### src/rtl/oam_dma_arbiter_pkg.sv
// Shared types and address map for the OAM DMA arbiter and its DMA engine.
package oam_dma_arbiter_pkg;

    typedef enum logic [1:0] {
        ST_IDLE  = 2'd0,
        ST_START = 2'd1,
        ST_RD    = 2'd2,
        ST_WR    = 2'd3
    } dma_state_t;

    localparam logic [15:0] OAM_BASE = 16'hFE00;
    localparam logic [15:0] DMA_REG  = 16'hFF46;
    localparam logic [15:0] HRAM_LO  = 16'hFF80;
    localparam logic [15:0] HRAM_HI  = 16'hFFFE;
    localparam int unsigned DMA_LEN  = 160;

    localparam logic [7:0]  LAST_IDX = 8'(DMA_LEN - 1);
    localparam logic [7:0]  ECHO_TOP = 8'hDF;
    localparam logic [7:0]  ECHO_OFS = 8'h20;

    // Source pages above 0xDF alias the work-RAM echo region back down by 0x20.
    function automatic logic [7:0] echo_map(input logic [7:0] src);
        return (src <= ECHO_TOP) ? src : (src - ECHO_OFS);
    endfunction

    function automatic logic is_hram(input logic [15:0] addr);
        return (addr >= HRAM_LO) && (addr <= HRAM_HI);
    endfunction

endpackage

### src/rtl/oam_dma_engine.sv
// OAM DMA engine: START/RD/WR sequencer, byte index and echo-mapped source page.
module oam_dma_engine
    import oam_dma_arbiter_pkg::*;
(
    input  logic        clk,
    input  logic        rst,
    input  logic        i_start,
    input  logic        i_stall,
    input  logic [7:0]  i_src,
    input  logic [7:0]  i_rdata,
    output logic        o_busy,
    output logic        o_rd,
    output logic        o_wr,
    output logic        o_mem_req,
    output logic        o_mem_we,
    output logic [15:0] o_mem_addr,
    output logic [7:0]  o_mem_wdata
);

    dma_state_t r_state;
    dma_state_t w_state_nxt;
    logic [7:0] r_idx;
    logic [7:0] w_idx_nxt;
    logic [7:0] w_src_eff;

    assign w_src_eff = echo_map(i_src);
    assign o_busy    = (r_state != ST_IDLE);
    assign o_rd      = (r_state == ST_RD);
    assign o_wr      = (r_state == ST_WR);

    always_ff @(posedge clk or negedge rst) begin
        if (!rst) begin
            r_state <= ST_IDLE;
            r_idx   <= 8'h00;
        end else begin
            r_state <= w_state_nxt;
            r_idx   <= w_idx_nxt;
        end
    end

    always_comb begin
        w_state_nxt = r_state;
        w_idx_nxt   = r_idx;
        o_mem_req   = 1'b0;
        o_mem_we    = 1'b0;
        o_mem_addr  = 16'h0000;
        o_mem_wdata = 8'h00;

        case (r_state)
            ST_IDLE: begin
                w_state_nxt = ST_IDLE;
            end
            ST_START: begin
                w_state_nxt = ST_RD;
                w_idx_nxt   = 8'h00;
            end
            ST_RD: begin
                // A stalled RD gives its bus slot to the CPU and retries next cycle.
                if (!i_stall) begin
                    o_mem_req   = 1'b1;
                    o_mem_addr  = {w_src_eff, r_idx};
                    w_state_nxt = ST_WR;
                end
            end
            ST_WR: begin
                o_mem_req   = 1'b1;
                o_mem_we    = 1'b1;
                o_mem_addr  = OAM_BASE + {8'h00, r_idx};
                o_mem_wdata = i_rdata;
                if (r_idx == LAST_IDX) begin
                    w_state_nxt = ST_IDLE;
                end else begin
                    w_state_nxt = ST_RD;
                    w_idx_nxt   = r_idx + 8'd1;
                end
            end
            default: begin
                w_state_nxt = ST_IDLE;
            end
        endcase

        // A register write restarts from any state, including the final WR.
        if (i_start) begin
            w_state_nxt = ST_START;
            w_idx_nxt   = 8'h00;
        end
    end

endmodule

### src/rtl/oam_dma_arbiter.sv
// CPU / OAM-DMA memory bus arbiter: grant mux, DMA source register and CPU ack path.
module oam_dma_arbiter
    import oam_dma_arbiter_pkg::*;
(
    input  logic        clk,
    input  logic        rst,
    input  logic        cpu_req,
    input  logic        cpu_we,
    input  logic [15:0] cpu_addr,
    input  logic [7:0]  cpu_wdata,
    output logic [7:0]  cpu_rdata,
    output logic        cpu_ack,
    output logic        mem_req,
    output logic        mem_we,
    output logic [15:0] mem_addr,
    output logic [7:0]  mem_wdata,
    input  logic [7:0]  mem_rdata,
    output logic        dma_busy
);

    logic        r_run;
    logic        r_ack;
    logic        r_rd_mem;
    logic [7:0]  r_rdata;
    logic [7:0]  r_dma_src;

    logic        w_req;
    logic        w_is_reg;
    logic        w_is_hram;
    logic        w_grant;
    logic        w_cpu_bus;
    logic        w_stall;
    logic        w_start;
    logic [7:0]  w_rdata_nxt;

    logic        w_dma_busy;
    logic        w_dma_rd;
    logic        w_dma_wr;
    logic        w_dma_req;
    logic        w_dma_we;
    logic [15:0] w_dma_addr;
    logic [7:0]  w_dma_wdata;

    // The ack cycle masks the still-held request so one request yields one access.
    assign w_req     = r_run & cpu_req & ~r_ack;
    assign w_is_reg  = (cpu_addr == DMA_REG);
    assign w_is_hram = is_hram(cpu_addr);
    assign w_start   = w_grant & w_is_reg & cpu_we;

    always_comb begin
        w_grant     = 1'b0;
        w_cpu_bus   = 1'b0;
        w_stall     = 1'b0;
        w_rdata_nxt = 8'h00;
        if (w_req) begin
            if (!w_dma_busy) begin
                w_grant   = 1'b1;
                w_cpu_bus = ~w_is_reg;
            end else if (w_is_reg || w_is_hram) begin
                w_grant   = w_is_reg | ~w_dma_wr;
                w_cpu_bus = w_is_hram & ~w_dma_wr;
                w_stall   = w_grant & w_dma_rd;
            end else begin
                // DMA owns the bus: ordinary accesses complete without touching memory.
                w_grant = 1'b1;
            end
            if (!cpu_we) begin
                w_rdata_nxt = w_is_reg ? r_dma_src : 8'hFF;
            end
        end
    end

    // Control registers.
    always_ff @(posedge clk or negedge rst) begin
        if (!rst) begin
            r_run     <= 1'b0;
            r_ack     <= 1'b0;
            r_rd_mem  <= 1'b0;
            r_dma_src <= 8'h00;
        end else begin
            r_run    <= 1'b1;
            r_ack    <= w_grant;
            r_rd_mem <= w_grant & w_cpu_bus & ~cpu_we;
            if (w_start) begin
                r_dma_src <= cpu_wdata;
            end
        end
    end

    // Read data captured at grant, only observed while cpu_ack is high.
    always_ff @(posedge clk) begin
        r_rdata <= w_rdata_nxt;
    end

    oam_dma_engine u_engine (
        .clk         (clk),
        .rst         (rst),
        .i_start     (w_start),
        .i_stall     (w_stall),
        .i_src       (r_dma_src),
        .i_rdata     (mem_rdata),
        .o_busy      (w_dma_busy),
        .o_rd        (w_dma_rd),
        .o_wr        (w_dma_wr),
        .o_mem_req   (w_dma_req),
        .o_mem_we    (w_dma_we),
        .o_mem_addr  (w_dma_addr),
        .o_mem_wdata (w_dma_wdata)
    );

    always_comb begin
        mem_req   = 1'b0;
        mem_we    = 1'b0;
        mem_addr  = 16'h0000;
        mem_wdata = 8'h00;
        if (w_cpu_bus) begin
            mem_req   = 1'b1;
            mem_we    = cpu_we;
            mem_addr  = cpu_addr;
            mem_wdata = cpu_we ? cpu_wdata : 8'h00;
        end else if (w_dma_req) begin
            mem_req   = 1'b1;
            mem_we    = w_dma_we;
            mem_addr  = w_dma_addr;
            mem_wdata = w_dma_wdata;
        end
    end

    assign cpu_ack   = r_ack;
    assign cpu_rdata = !r_ack ? 8'h00 : (r_rd_mem ? mem_rdata : r_rdata);
    assign dma_busy  = w_dma_busy;

endmodule

### config.mk
export PLATFORM = ihp-sg13g2
export DESIGN_NAME = oam_dma_arbiter
export DESIGN_NICKNAME = d
export VERILOG_FILES = /design/src/rtl/oam_dma_arbiter_pkg.sv /design/src/rtl/oam_dma_engine.sv /design/src/rtl/oam_dma_arbiter.sv
export SDC_FILE = /design/constraint.sdc
export NUM_CORES = 1
export LEC_CHECK = 0
export ABC_AREA = 1
export BUFFER_PORTS_ARGS = -buffer_cell sg13g2_buf_2
export CORE_MARGIN = 25
export CORE_UTILIZATION = 59
export DETAILED_ROUTE_END_ITERATION = 12
export PLACE_DENSITY = 0.88
export SYNTH_ARGS = -nofsm -noshare
export SYNTH_HDL_FRONTEND = slang
export SYNTH_HIERARCHICAL = 1
export SYNTH_SLANG_ARGS = --single-unit
### constraint.sdc
create_clock -name clk -period 3.6 [get_ports clk]
set_input_delay 0.72 -clock clk [delete_from_list [all_inputs] [get_ports clk]]
set_output_delay 0.72 -clock clk [all_outputs]
set_load 0.02 [all_outputs]
==> impl_metrics.env, run 1 <==
export IMPL_largest_net_degree_at_the_start_of_global_routing=9
export IMPL_synth_comb_area_leader="simple AND/OR/NAND/NOR gates"
export IMPL_clock_tree_buffer_depth=2
export IMPL_cts_htree_levels=3
export IMPL_avgRoutedWirePerCell_microns=22.1
export IMPL_synth_seq_cells=29
export IMPL_power_density_nw_per_um2=247
export IMPL_start_kind="input port"
export IMPL_cpPeakStageDelay_ns=0.20
export IMPL_muxShareOfSynthArea=0
export IMPL_netlist_instances=343
export IMPL_power_uw=1240
export IMPL_tapcell_inserted=0
export IMPL_synthToLayoutAreaGrowth_pct=18.3
export IMPL_die_h_microns=135
export IMPL_detailroute_via_count=2396
export IMPL_dpl_hpwl_microns=8130
export IMPL_worstReg2RegEnd="u_engine/r_idx[5]"
export IMPL_slowest_stage_cell_on_the_critical_path="sg13g2_buf_1"
export IMPL_crit_family="simple AND/OR/NAND/NOR gates"
export IMPL_detailed_place_area_sq_um=4860
export IMPL_fp_dieArea_sq_um=18100
export IMPL_r2r_start="cpu_ack"
export IMPL_drc=0
export IMPL_number_of_vias_per_cell_after_detailed_routing=5.43
export IMPL_most_common_library_cell_in_the_layout_ignoring_fill_and_taps="sg13g2_buf_2"
export IMPL_crit_path_frequent_cell="sg13g2_nand2_1"
export IMPL_power_frac_clock=0.140
export IMPL_num_rows=22
export IMPL_fin_cells=441
export IMPL_p_switching_uw=443
export IMPL_hold_buffers=0
export IMPL_effective_utilization_at_floorplan=0.606
export IMPL_ctsResizeCount=0
export IMPL_maxCapViolations=0
export IMPL_post_route_util=0.716
export IMPL_synth_compound_area_frac=0.151
export IMPL_yosys_warnings=4
export IMPL_worst_pin_slew_ns=0.219
export IMPL_reg2regPathDepth=8
export IMPL_placeableCoreArea_sq_um=6990
export IMPL_finalInstanceArea_sq_um=5000
export IMPL_hold_viol_final=0
export IMPL_global_placer_s_final_weighted_congestion=0.537
export IMPL_post_cts_repair_setup_buffers=0
export IMPL_grt_setup_unrepaired="no"
export IMPL_drt_iter0_drc=181
export IMPL_antennaDiodeCount=0
export IMPL_routedLengthmetal2_microns=5370
export IMPL_grt_antenna_before_repair=0
export IMPL_die_w_microns=135
export IMPL_final_setup_viol_count=0
export IMPL_slew_headroom=0.913
export IMPL_drv_fanout=0
export IMPL_globalRouteOverflowTotal=0
export IMPL_holdCritPathClass="reg2reg"
export IMPL_cp_depth=16
export IMPL_crit_path_cell_trace="buf_2 > nand2_2 > nor3_1 > nand2_1 > nand3_1 > nor2b_1 > nor2_1 > nor3_2 > nor2_1 > inv_1 > buf_1 > buf_1 > nand2_1 > nand2b_2 > nand2_1 > buf_2"
export IMPL_metal4_wirelength_microns=340
export IMPL_firstDrtPassIters=4
export IMPL_timing_critical_path_required_ns=2.88
export IMPL_maxClockFrequency_ghz=0.325
export IMPL_grt_pass1_wl_microns=14800
export IMPL_timing_setup_tns_ns=0
export IMPL_post_route_cells_drive_above_1_share=0.288
export IMPL_synth_top_cells_by_area="sg13g2_dfrbpq_1 34%, sg13g2_nand2_1 10%, sg13g2_o21ai_1 8.8%, sg13g2_inv_1 7.6%, sg13g2_nand2b_2 7.2%"
export IMPL_synth_distinct_cells=29
export IMPL_dp_cells=429
export IMPL_final_period_minus_worst_setup_slack_ns=3.08
export IMPL_io_pins=72
export IMPL_yosys_area_top_type="sg13g2_dfrbpq_1"
export IMPL_vias_in_the_first_global_route=2302
export IMPL_crit_type="in2out"
export IMPL_status="finished clean"
export IMPL_syn_area_sq_um=4230
export IMPL_metal3RoutedLength_microns=4000
export IMPL_layout_worst_path_cycle_share=0.855
export IMPL_timing_critical_path_arrival_ns=2.36
export IMPL_netlist_area_leader_share=0.336
export IMPL_ant_nets=0
export IMPL_synth_xor_area_frac=0.00343
export IMPL_route_final_wire_length_microns=9760
export IMPL_clock_insertion_delay_at_the_later_pin_of_the_skew_report_ns=0.23
export IMPL_startpoint="cpu_addr[1]"
export IMPL_cts_root_buffer_cell="sg13g2_buf_4"
export IMPL_critPathBufInv=5
export IMPL_share_of_power_burned_in_registers=0.411
export IMPL_cp_endpoint_kind="primary output"
export IMPL_final_setup_skew_ns=0.00587
export IMPL_synth_area_per_cell_sq_um=12.3
export IMPL_clkSinkCount=29
export IMPL_yosys_area_share_simple=0.364
export IMPL_static_leakage_power_uw=0.149
export IMPL_slew_viol_final=0
export IMPL_worst_setup_path_endpoint="mem_wdata[6]"
export IMPL_portBuffers=71
export IMPL_yosysSeqAreaShare=0.336
export IMPL_worst_path_max_fanout=8
export IMPL_r2r_slack_ns=2.28
export IMPL_internal_power_uw=793
export IMPL_track_usage=0.0740
export IMPL_combinational_share_of_power=0.449
export IMPL_cts_tree="done"
export IMPL_worst_setup_hold_path_clk_slew_ns=0.04
export IMPL_cts_buf_count=9
export IMPL_most_used_cells_in_the_layout_excluding_fill_and_tap_cells="71 x sg13g2_buf_2, 62 x sg13g2_inv_1, 60 x sg13g2_nand2_1"
export IMPL_finalNetCount=476
export IMPL_sw_frac_of_total=0.358
export IMPL_vdd_ir_drop_max_mv=5.18
## worst min path at each step
stage / start / endpoint / cells after the start
after detailed placement: r_dma_src[6] / r_dma_src[6] / 2
after floorplan: r_dma_src[0] / r_dma_src[0] / 2
after global placement: r_dma_src[6] / r_dma_src[6] / 2
after CTS: r_dma_src[6] / r_dma_src[6] / 2
final: r_dma_src[6] / r_dma_src[6] / 2
after global routing: r_dma_src[6] / r_dma_src[6] / 2
## power groups by stage
stage / sequential, uW / clock [uW] / combinational (uW)
3_5_place_dp: 513 / 0 / 550
2_1_floorplan: 509 / 0 / 388
5_1_grt: 512 / 195 / 614
4_1_cts: 508 / 177 / 559
3_3_place_gp: 512 / 0 / 538
6_report: 509 / 173 / 555
## worst min-delay path, cell delays in order, from the launching register on
cell	delay [ns]
sg13g2_dfrbpq_1	0.19
sg13g2_nand2_1	0.05
sg13g2_o21ai_1	0.04
## cell usage after synthesis
cell type	count
sg13g2_inv_1	59
sg13g2_o21ai_1	41
sg13g2_nor2b_1	10
sg13g2_buf_2	1
sg13g2_xor2_1	1
sg13g2_nand2_2	10
sg13g2_inv_2	4
sg13g2_nand3b_1	2
sg13g2_nor2b_2	2
sg13g2_a21oi_2	1
sg13g2_nand2b_2	21
sg13g2_buf_8	3
sg13g2_and2_1	1
sg13g2_buf_1	11
sg13g2_nor3_1	3
sg13g2_dfrbpq_1	29
sg13g2_a21o_1	4
sg13g2_nand4_1	10
sg13g2_nor2_2	5
sg13g2_buf_16	2
sg13g2_nand3_1	12
sg13g2_tiehi	1
sg13g2_inv_4	1
sg13g2_a21oi_1	22
sg13g2_nand2_1	60
sg13g2_nor2_1	15
sg13g2_nor3_2	3
sg13g2_nand2b_1	8
sg13g2_nor4_1	1
## state kept, by name, summed over array words and instances, names as in the netlist
signal / flops
r_dma_src: 8
cpu_ack: 1
r_rd_mem: 1
r_rdata: 8
r_run: 1
u_engine/r_state: 2
u_engine/r_idx: 8
## through the flow
step                hold slack [ns]  setup slack (ns)
finish                        0.312             0.521
global route                  0.321             0.274
CTS                           0.307             0.513
detailed placement            0.296             0.545
global placement              0.294             0.619
floorplan                     0.276             0.855
## layer usage
layer	global-route usage	vias up	part of all wire
Metal1	-	1278	-
Metal2	0.200	1040	0.55
Metal3	0.107	74	0.41
Metal4	0.000516	4	0.035
Metal5	0	-	0.0043
## area by class of cell
cell class | instances | area [sq um]
Multi-Input combinational cell | 232 | 2190
Timing Repair Buffer | 95 | 818
Clock buffer | 9 | 131
Sequential cell | 29 | 1420
Tie cell | 9 | 65.3
Inverter | 64 | 361
Fill cell | 364 | 1980
Clock inverter | 3 | 16.3
## kinds of logic after synthesis
| group | count (synthesis) |
|---|---|
| compound gates | 68 |
| xor+xnor | 1 |
| buf+inv | 81 |
| flops | 29 |
| other cells | 1 |
| simple gates | 163 |
No activity file was read; power rests on OpenSTA's default activity.
==> run 2: changes to the inputs <==
--- a/config.mk
+++ b/config.mk
@@ -5,10 +5,10 @@
 export SDC_FILE = /design/constraint.sdc
 export NUM_CORES = 1
 export LEC_CHECK = 0
-export ABC_AREA = 1
+export ABC_AREA = 0
 export BUFFER_PORTS_ARGS = -buffer_cell sg13g2_buf_2
 export CORE_MARGIN = 25
-export CORE_UTILIZATION = 59
+export CORE_UTILIZATION = 58
 export DETAILED_ROUTE_END_ITERATION = 12
 export PLACE_DENSITY = 0.88
 export SYNTH_ARGS = -nofsm -noshare
==> impl_metrics.env, run 2 <==
export IMPL_yosys_area_top_type="sg13g2_dfrbpq_1"
export IMPL_final_fill_count=320
export IMPL_die_w_microns=132
export IMPL_final_period_minus_worst_setup_slack_ns=3.05
export IMPL_synthFlopType="sg13g2_dfrbpq_1"
export IMPL_cts_buf_count=9
export IMPL_placeableCoreArea_sq_um=6480
export IMPL_hold_viol_final=0
export IMPL_post_route_cells_drive_above_1_share=0.243
export IMPL_cpPeakStageDelay_ns=0.17
export IMPL_power_density_nw_per_um2=184
export IMPL_holdCritPathClass="reg2reg"
export IMPL_cp_endpoint_kind="primary output"
export IMPL_yosysSeqAreaShare=0.362
export IMPL_syn_area_sq_um=3920
export IMPL_routedLengthmetal2_microns=5310
export IMPL_drt_iter0_drc=85
export IMPL_power_uw=864
export IMPL_crit_type="in2out"
export IMPL_worst_slack_placed_ns=0.571
export IMPL_ant_nets=0
export IMPL_netlist_instances=257
export IMPL_cts_tree="done"
export IMPL_tapcell_inserted=0
export IMPL_most_common_library_cell_in_the_layout_ignoring_fill_and_taps="sg13g2_buf_2"
export IMPL_synth_distinct_cells=29
export IMPL_hold_end="r_rdata[0]"
export IMPL_maxClockFrequency_ghz=0.328
export IMPL_min_path_cells=2
export IMPL_portBuffers=71
export IMPL_start_kind="input port"
export IMPL_avgRoutedWirePerCell_microns=26.1
export IMPL_grt_pass1_wl_microns=13800
export IMPL_synth_area_per_cell_sq_um=15.3
export IMPL_ctsResizeCount=0
export IMPL_track_usage=0.0722
export IMPL_metal3RoutedLength_microns=3600
export IMPL_slew_viol_final=0
export IMPL_grt_setup_unrepaired="no"
export IMPL_layout_worst_path_cycle_share=0.846
export IMPL_worst_setup_hold_path_clk_slew_ns=0.04
export IMPL_finalInstanceArea_sq_um=4700
export IMPL_clock_insertion_delay_at_the_later_pin_of_the_skew_report_ns=0.22
export IMPL_cts_root_buffer_cell="sg13g2_buf_4"
export IMPL_worst_pin_slew_ns=0.363
export IMPL_final_setup_viol_count=0
export IMPL_synthToLayoutAreaGrowth_pct=19.9
export IMPL_effective_utilization_at_floorplan=0.606
export IMPL_detailroute_via_count=2040
export IMPL_global_placer_s_final_weighted_congestion=0.569
export IMPL_reg2regPathDepth=6
export IMPL_crit_path_frequent_cell="sg13g2_buf_1"
export IMPL_vias_in_the_first_global_route=2028
export IMPL_slowest_stage_cell_on_the_critical_path="sg13g2_a21oi_1"
export IMPL_metal4_wirelength_microns=319
export IMPL_globalRouteOverflowTotal=0
export IMPL_worst_path_max_fanout=7
export IMPL_io_pins=72
export IMPL_timing_setup_tns_ns=0
export IMPL_final_hold_slack_ns=0.303
export IMPL_hold_buffers=0
export IMPL_grt_antenna_before_repair=0
export IMPL_drv_fanout=0
export IMPL_clkSinkCount=29
export IMPL_final_setup_worst_slack_ns=0.554
export IMPL_cts_htree_levels=3
export IMPL_number_of_vias_per_cell_after_detailed_routing=5.76
export IMPL_worstReg2RegEnd="u_engine/r_idx[4]"
export IMPL_timing_critical_path_required_ns=2.88
export IMPL_hold_start="r_dma_src[0]"
export IMPL_yosys_warnings=4
export IMPL_most_common_cell_in_the_netlist="sg13g2_and2_1"
export IMPL_slew_headroom=0.855
export IMPL_maxCapViolations=0
export IMPL_finalNetCount=389
export IMPL_dpl_hpwl_microns=7670
export IMPL_status="finished clean"
export IMPL_antennaDiodeCount=0
export IMPL_reg_top3="r_dma_src (8), r_rdata (8), u_engine/r_idx (8)"
export IMPL_commonest_cells_in_the_synthesized_netlist="64 x sg13g2_and2_1, 42 x sg13g2_mux2_1, 29 x sg13g2_dfrbpq_1, 22 x sg13g2_a21oi_1, 18 x sg13g2_inv_1"
export IMPL_firstDrtPassIters=4
export IMPL_num_rows=21
export IMPL_post_cts_repair_setup_buffers=0
export IMPL_synth_top_cells_by_area="sg13g2_dfrbpq_1 36%, sg13g2_mux2_1 19%, sg13g2_and2_1 15%, sg13g2_a21oi_1 5.1%, sg13g2_nor2_1 3.1%"
export IMPL_static_leakage_power_uw=0.138
export IMPL_detailed_place_area_sq_um=4560
export IMPL_fp_dieArea_sq_um=17500
export IMPL_crit_family="buffers and inverters"
export IMPL_largest_net_degree_at_the_start_of_global_routing=9
export IMPL_most_used_cells_in_the_layout_excluding_fill_and_tap_cells="71 x sg13g2_buf_2, 64 x sg13g2_and2_1, 42 x sg13g2_mux2_1"
export IMPL_drc=0
export IMPL_final_setup_skew_ns=0.00625
export IMPL_die_h_microns=132
export IMPL_r2r_start="u_engine/r_state[0]"
export IMPL_route_final_wire_length_microns=9260
export IMPL_synth_seq_cells=29
export IMPL_r2r_slack_ns=2.31
export IMPL_netlist_area_leader_share=0.362
export IMPL_crit_path_cell_trace="buf_2 > and3_2 > nand4_1 > and2_1 > nand3_1 > a21oi_1 > a21oi_1 > buf_1 > buf_1 > buf_1 > and2_1 > mux2_1 > buf_2"
export IMPL_critPathBufInv=5
export IMPL_clock_tree_buffer_depth=2
export IMPL_vdd_ir_drop_max_mv=2.10
export IMPL_timing_critical_path_arrival_ns=2.33
## run 2: cell types whose count changed after synthesis, moves of 4 or more
cell and change:
sg13g2_a21o_1 -4, sg13g2_and2_1 +63, sg13g2_and4_1 +4, sg13g2_inv_1 -41, sg13g2_inv_2 -4, sg13g2_mux2_1 +42, sg13g2_nand2_1 -55, sg13g2_nand2_2 -9
sg13g2_nand2b_1 -5, sg13g2_nand2b_2 -21, sg13g2_nand3_1 -6, sg13g2_nor2b_1 -10, sg13g2_o21ai_1 -37
## run 2: area by class of cell
| class | instances | area [sq um] | area share |
|---|---|---|---|
| Clock buffer | 9 | 131 | 0.0278 |
| Clock inverter | 3 | 16.3 | 0.00347 |
| Inverter | 18 | 98.0 | 0.0208 |
| Multi-Input combinational cell | 193 | 2170 | 0.461 |
| Sequential cell | 29 | 1420 | 0.302 |
| Tie cell | 9 | 65.3 | 0.0139 |
| Timing Repair Buffer | 93 | 804 | 0.171 |
## run 2: through the flow
| step | instances | util |
|---|---|---|
| after floorplan | 265 | - |
| after global placement | 342 | 0.704 |
| after detailed placement | 342 | 0.704 |
| after CTS | 354 | 0.726 |
| after global routing | 354 | 0.726 |
| final | 354 | 0.726 |
## run 2: routing by layer
metal	share of wire	global-route usage	vias up
Metal5	0.0024	0	-
Metal4	0.034	0.00131	2
Metal1	-	-	1066
Metal2	0.57	0.199	907
Metal3	0.39	0.100	65
## run 2: logic make-up after synthesis
kind of cell / Yosys count / share of synthesized area
AOI/OAI and AO/OA: 29 / 0.0703
xor gates and xnor gates: 1 / 0.00370
buffers and inverters: 34 / 0.0828
DFF: 29 / 0.362
muxes: 42 / 0.194
other: 1 / 0.00185
and+or+nand+nor: 121 / 0.285
## run 2: worst min-delay path, cell delays in order (launching register included)
cell and delay [ns]:
sg13g2_dfrbpq_1 0.19, sg13g2_inv_1 0.03, sg13g2_a21oi_1 0.05
## run 2: where the power goes
| group | internal, uW | switching, uW | total [uW] |
|---|---|---|---|
| Combinational | 92.3 | 82.4 | 175 |
| Clock | 93.7 | 80.1 | 174 |
| Sequential | 482 | 33.0 | 515 |
| Total | 668 | 196 | 864 |
## run 2: worst max path at each step
stage / start / endpoint / slack [ns] / depth (start not counted)
after floorplan: cpu_addr[1] / mem_addr[10] / 0.90 / 10
after global placement: cpu_addr[1] / mem_wdata[1] / 0.65 / 13
after detailed placement: cpu_addr[1] / mem_wdata[2] / 0.57 / 13
after CTS: cpu_addr[1] / mem_wdata[1] / 0.56 / 13
after global routing: cpu_addr[1] / mem_wdata[1] / 0.42 / 13
final: cpu_addr[2] / mem_wdata[1] / 0.55 / 13
==> run 3: changes to the inputs <==
--- a/config.mk
+++ b/config.mk
@@ -8,9 +8,9 @@
 export ABC_AREA = 0
 export BUFFER_PORTS_ARGS = -buffer_cell sg13g2_buf_2
 export CORE_MARGIN = 25
-export CORE_UTILIZATION = 58
+export CORE_UTILIZATION = 54
 export DETAILED_ROUTE_END_ITERATION = 12
-export PLACE_DENSITY = 0.88
+export PLACE_DENSITY = 0.83
 export SYNTH_ARGS = -nofsm -noshare
 export SYNTH_HDL_FRONTEND = slang
 export SYNTH_HIERARCHICAL = 1
==> constraint.sdc (replaced) <==
create_clock -name clk -period 2.9 [get_ports clk]
set_input_delay 0.58 -clock clk [delete_from_list [all_inputs] [get_ports clk]]
set_output_delay 0.58 -clock clk [all_outputs]
set_load 0.02 [all_outputs]
==> impl_metrics.env, run 3 (same netlist as run 2, synthesis figures left out) <==
export IMPL_die_h_microns=135
export IMPL_start_kind="input port"
export IMPL_cts_root_buffer_cell="sg13g2_buf_4"
export IMPL_worst_path_max_fanout=8
export IMPL_clkSinkCount=29
export IMPL_num_rows=22
export IMPL_detailroute_via_count=2051
export IMPL_antennaDiodeCount=0
export IMPL_hold_buffers=0
export IMPL_slew_viol_final=0
export IMPL_post_cts_repair_setup_buffers=0
export IMPL_power_density_nw_per_um2=228
export IMPL_vias_in_the_first_global_route=2079
export IMPL_status="finished clean"
export IMPL_final_setup_viol_count=0
export IMPL_drc=0
export IMPL_worstReg2RegEnd="r_rd_mem"
export IMPL_io_pins=72
export IMPL_post_route_cells_drive_above_1_share=0.253
export IMPL_final_setup_skew_ns=0.00475
export IMPL_final_setup_worst_slack_ns=0.238
export IMPL_crit_type="in2out"
export IMPL_tapcell_inserted=0
export IMPL_hold_end="r_rdata[0]"
export IMPL_avgRoutedWirePerCell_microns=25.9
export IMPL_finalNetCount=387
export IMPL_most_common_library_cell_in_the_layout_ignoring_fill_and_taps="sg13g2_buf_2"
export IMPL_share_of_power_burned_in_registers=0.599
export IMPL_holdCritPathClass="reg2reg"
export IMPL_vdd_ir_drop_max_mv=2.85
export IMPL_static_leakage_power_uw=0.171
export IMPL_reg2regPathDepth=7
export IMPL_metal4_wirelength_microns=279
export IMPL_fp_dieArea_sq_um=18300
export IMPL_final_period_minus_worst_setup_slack_ns=2.66
export IMPL_r2r_slack_ns=1.61
export IMPL_die_w_microns=135
export IMPL_clock_insertion_delay_at_the_later_pin_of_the_skew_report_ns=0.22
export IMPL_effective_utilization_at_floorplan=0.558
export IMPL_dr_max_layer_used="Metal5"
export IMPL_worst_pin_slew_ns=0.306
export IMPL_timing_critical_path_arrival_ns=2.08
export IMPL_maxCapViolations=0
export IMPL_r2r_start="u_engine/r_state[1]"
export IMPL_hold_start="r_dma_src[0]"
export IMPL_hold_viol_final=0
export IMPL_dpl_hpwl_microns=7670
export IMPL_clock_tree_buffer_depth=2
export IMPL_globalRouteOverflowTotal=0
export IMPL_power_frac_clock=0.199
export IMPL_track_usage=0.0693
export IMPL_grt_antenna_before_repair=0
export IMPL_min_path_cells=2
export IMPL_drv_fanout=0
export IMPL_portBuffers=71
export IMPL_reg_top3="r_dma_src (8), r_rdata (8), u_engine/r_idx (8)"
export IMPL_firstDrtPassIters=4
export IMPL_grt_setup_unrepaired="no"
export IMPL_most_used_cells_in_the_layout_excluding_fill_and_tap_cells="73 x sg13g2_buf_2, 64 x sg13g2_and2_1, 42 x sg13g2_mux2_1"
export IMPL_maxClockFrequency_ghz=0.376
export IMPL_timing_setup_tns_ns=0
export IMPL_combinational_share_of_power=0.202
export IMPL_synthToLayoutAreaGrowth_pct=20.1
export IMPL_cp_endpoint_kind="primary output"
export IMPL_cts_tree="done"
export IMPL_grt_pass1_wl_microns=14000
export IMPL_cts_buf_count=9
export IMPL_worst_slack_placed_ns=0.267
export IMPL_slew_headroom=0.878
export IMPL_ant_nets=0
export IMPL_metal3RoutedLength_microns=3650
export IMPL_p_switching_uw=244
export IMPL_placeableCoreArea_sq_um=7030
export IMPL_routedLengthmetal2_microns=5200
export IMPL_internal_power_uw=829
export IMPL_drt_iter0_drc=125
export IMPL_ctsResizeCount=0
export IMPL_post_route_util=0.670
export IMPL_final_fill_count=366
export IMPL_number_of_vias_per_cell_after_detailed_routing=5.83
export IMPL_layout_worst_path_cycle_share=0.918
export IMPL_sw_frac_of_total=0.227
export IMPL_cts_htree_levels=3
export IMPL_global_placer_s_final_weighted_congestion=0.545
export IMPL_worst_setup_hold_path_clk_slew_ns=0.04
export IMPL_timing_critical_path_required_ns=2.32
export IMPL_route_final_wire_length_microns=9130
export IMPL_largest_net_degree_at_the_start_of_global_routing=9
run 3: power by group through the flow:
stage	combinational, uW	sequential, uW	clock (uW)
finish	216	643	214
global route	238	648	236
CTS	217	641	218
detailed placement	216	646	0
global placement	210	645	0
floorplan	141	631	0
run 3: worst max-delay path by stage:
| stage | from | to | cells after the start |
|---|---|---|---|
| 4_1_cts | cpu_addr[10] | mem_addr[4] | 12 |
| 6_report | cpu_addr[10] | mem_addr[4] | 12 |
| 5_1_grt | cpu_addr[9] | mem_addr[4] | 12 |
| 2_1_floorplan | cpu_addr[1] | mem_addr[10] | 10 |
| 3_3_place_gp | cpu_addr[10] | mem_addr[0] | 12 |
| 3_5_place_dp | cpu_addr[10] | mem_addr[4] | 12 |
run 3: final cells by class:
type / instances / area (sq um) / share of cell area
sequential: 29 / 1420 / 0.302
clock inverter: 3 / 16.3 / 0.00347
inverter: 18 / 98.0 / 0.0208
tie: 9 / 65.3 / 0.0139
multi-input combinational: 193 / 2170 / 0.461
clock buffer: 9 / 131 / 0.0277
timing repair buffer: 91 / 809 / 0.172
run 3: metrics by stage:
stage | total power (uW) | std cells | cell area (sq um) | hold slack [ns]
finish | 1070 | 352 | 4710 | 0.310
CTS | 1080 | 352 | 4710 | 0.306
global placement | 856 | 340 | 4560 | 0.289
detailed placement | 863 | 340 | 4560 | 0.299
floorplan | 772 | 265 | 3980 | 0.279
global route | 1120 | 352 | 4710 | 0.319
run 3: worst max-delay path, cell delays in order:
cell and delay (ns):
sg13g2_buf_2 0.06, sg13g2_nand4_1 0.16, sg13g2_nor2_2 0.11, sg13g2_and2_1 0.13
sg13g2_nand3_1 0.09, sg13g2_a21oi_1 0.16, sg13g2_a21oi_1 0.22, sg13g2_buf_1 0.17
sg13g2_and2_1 0.10, sg13g2_and2_1 0.08, sg13g2_mux2_1 0.12, sg13g2_buf_2 0.10
run 3: metal layers:
metal,track usage,vias to the layer above
Metal5,0,-
Metal4,0,4
Metal3,0.0989,61
Metal2,0.189,920
Metal1,-,1066
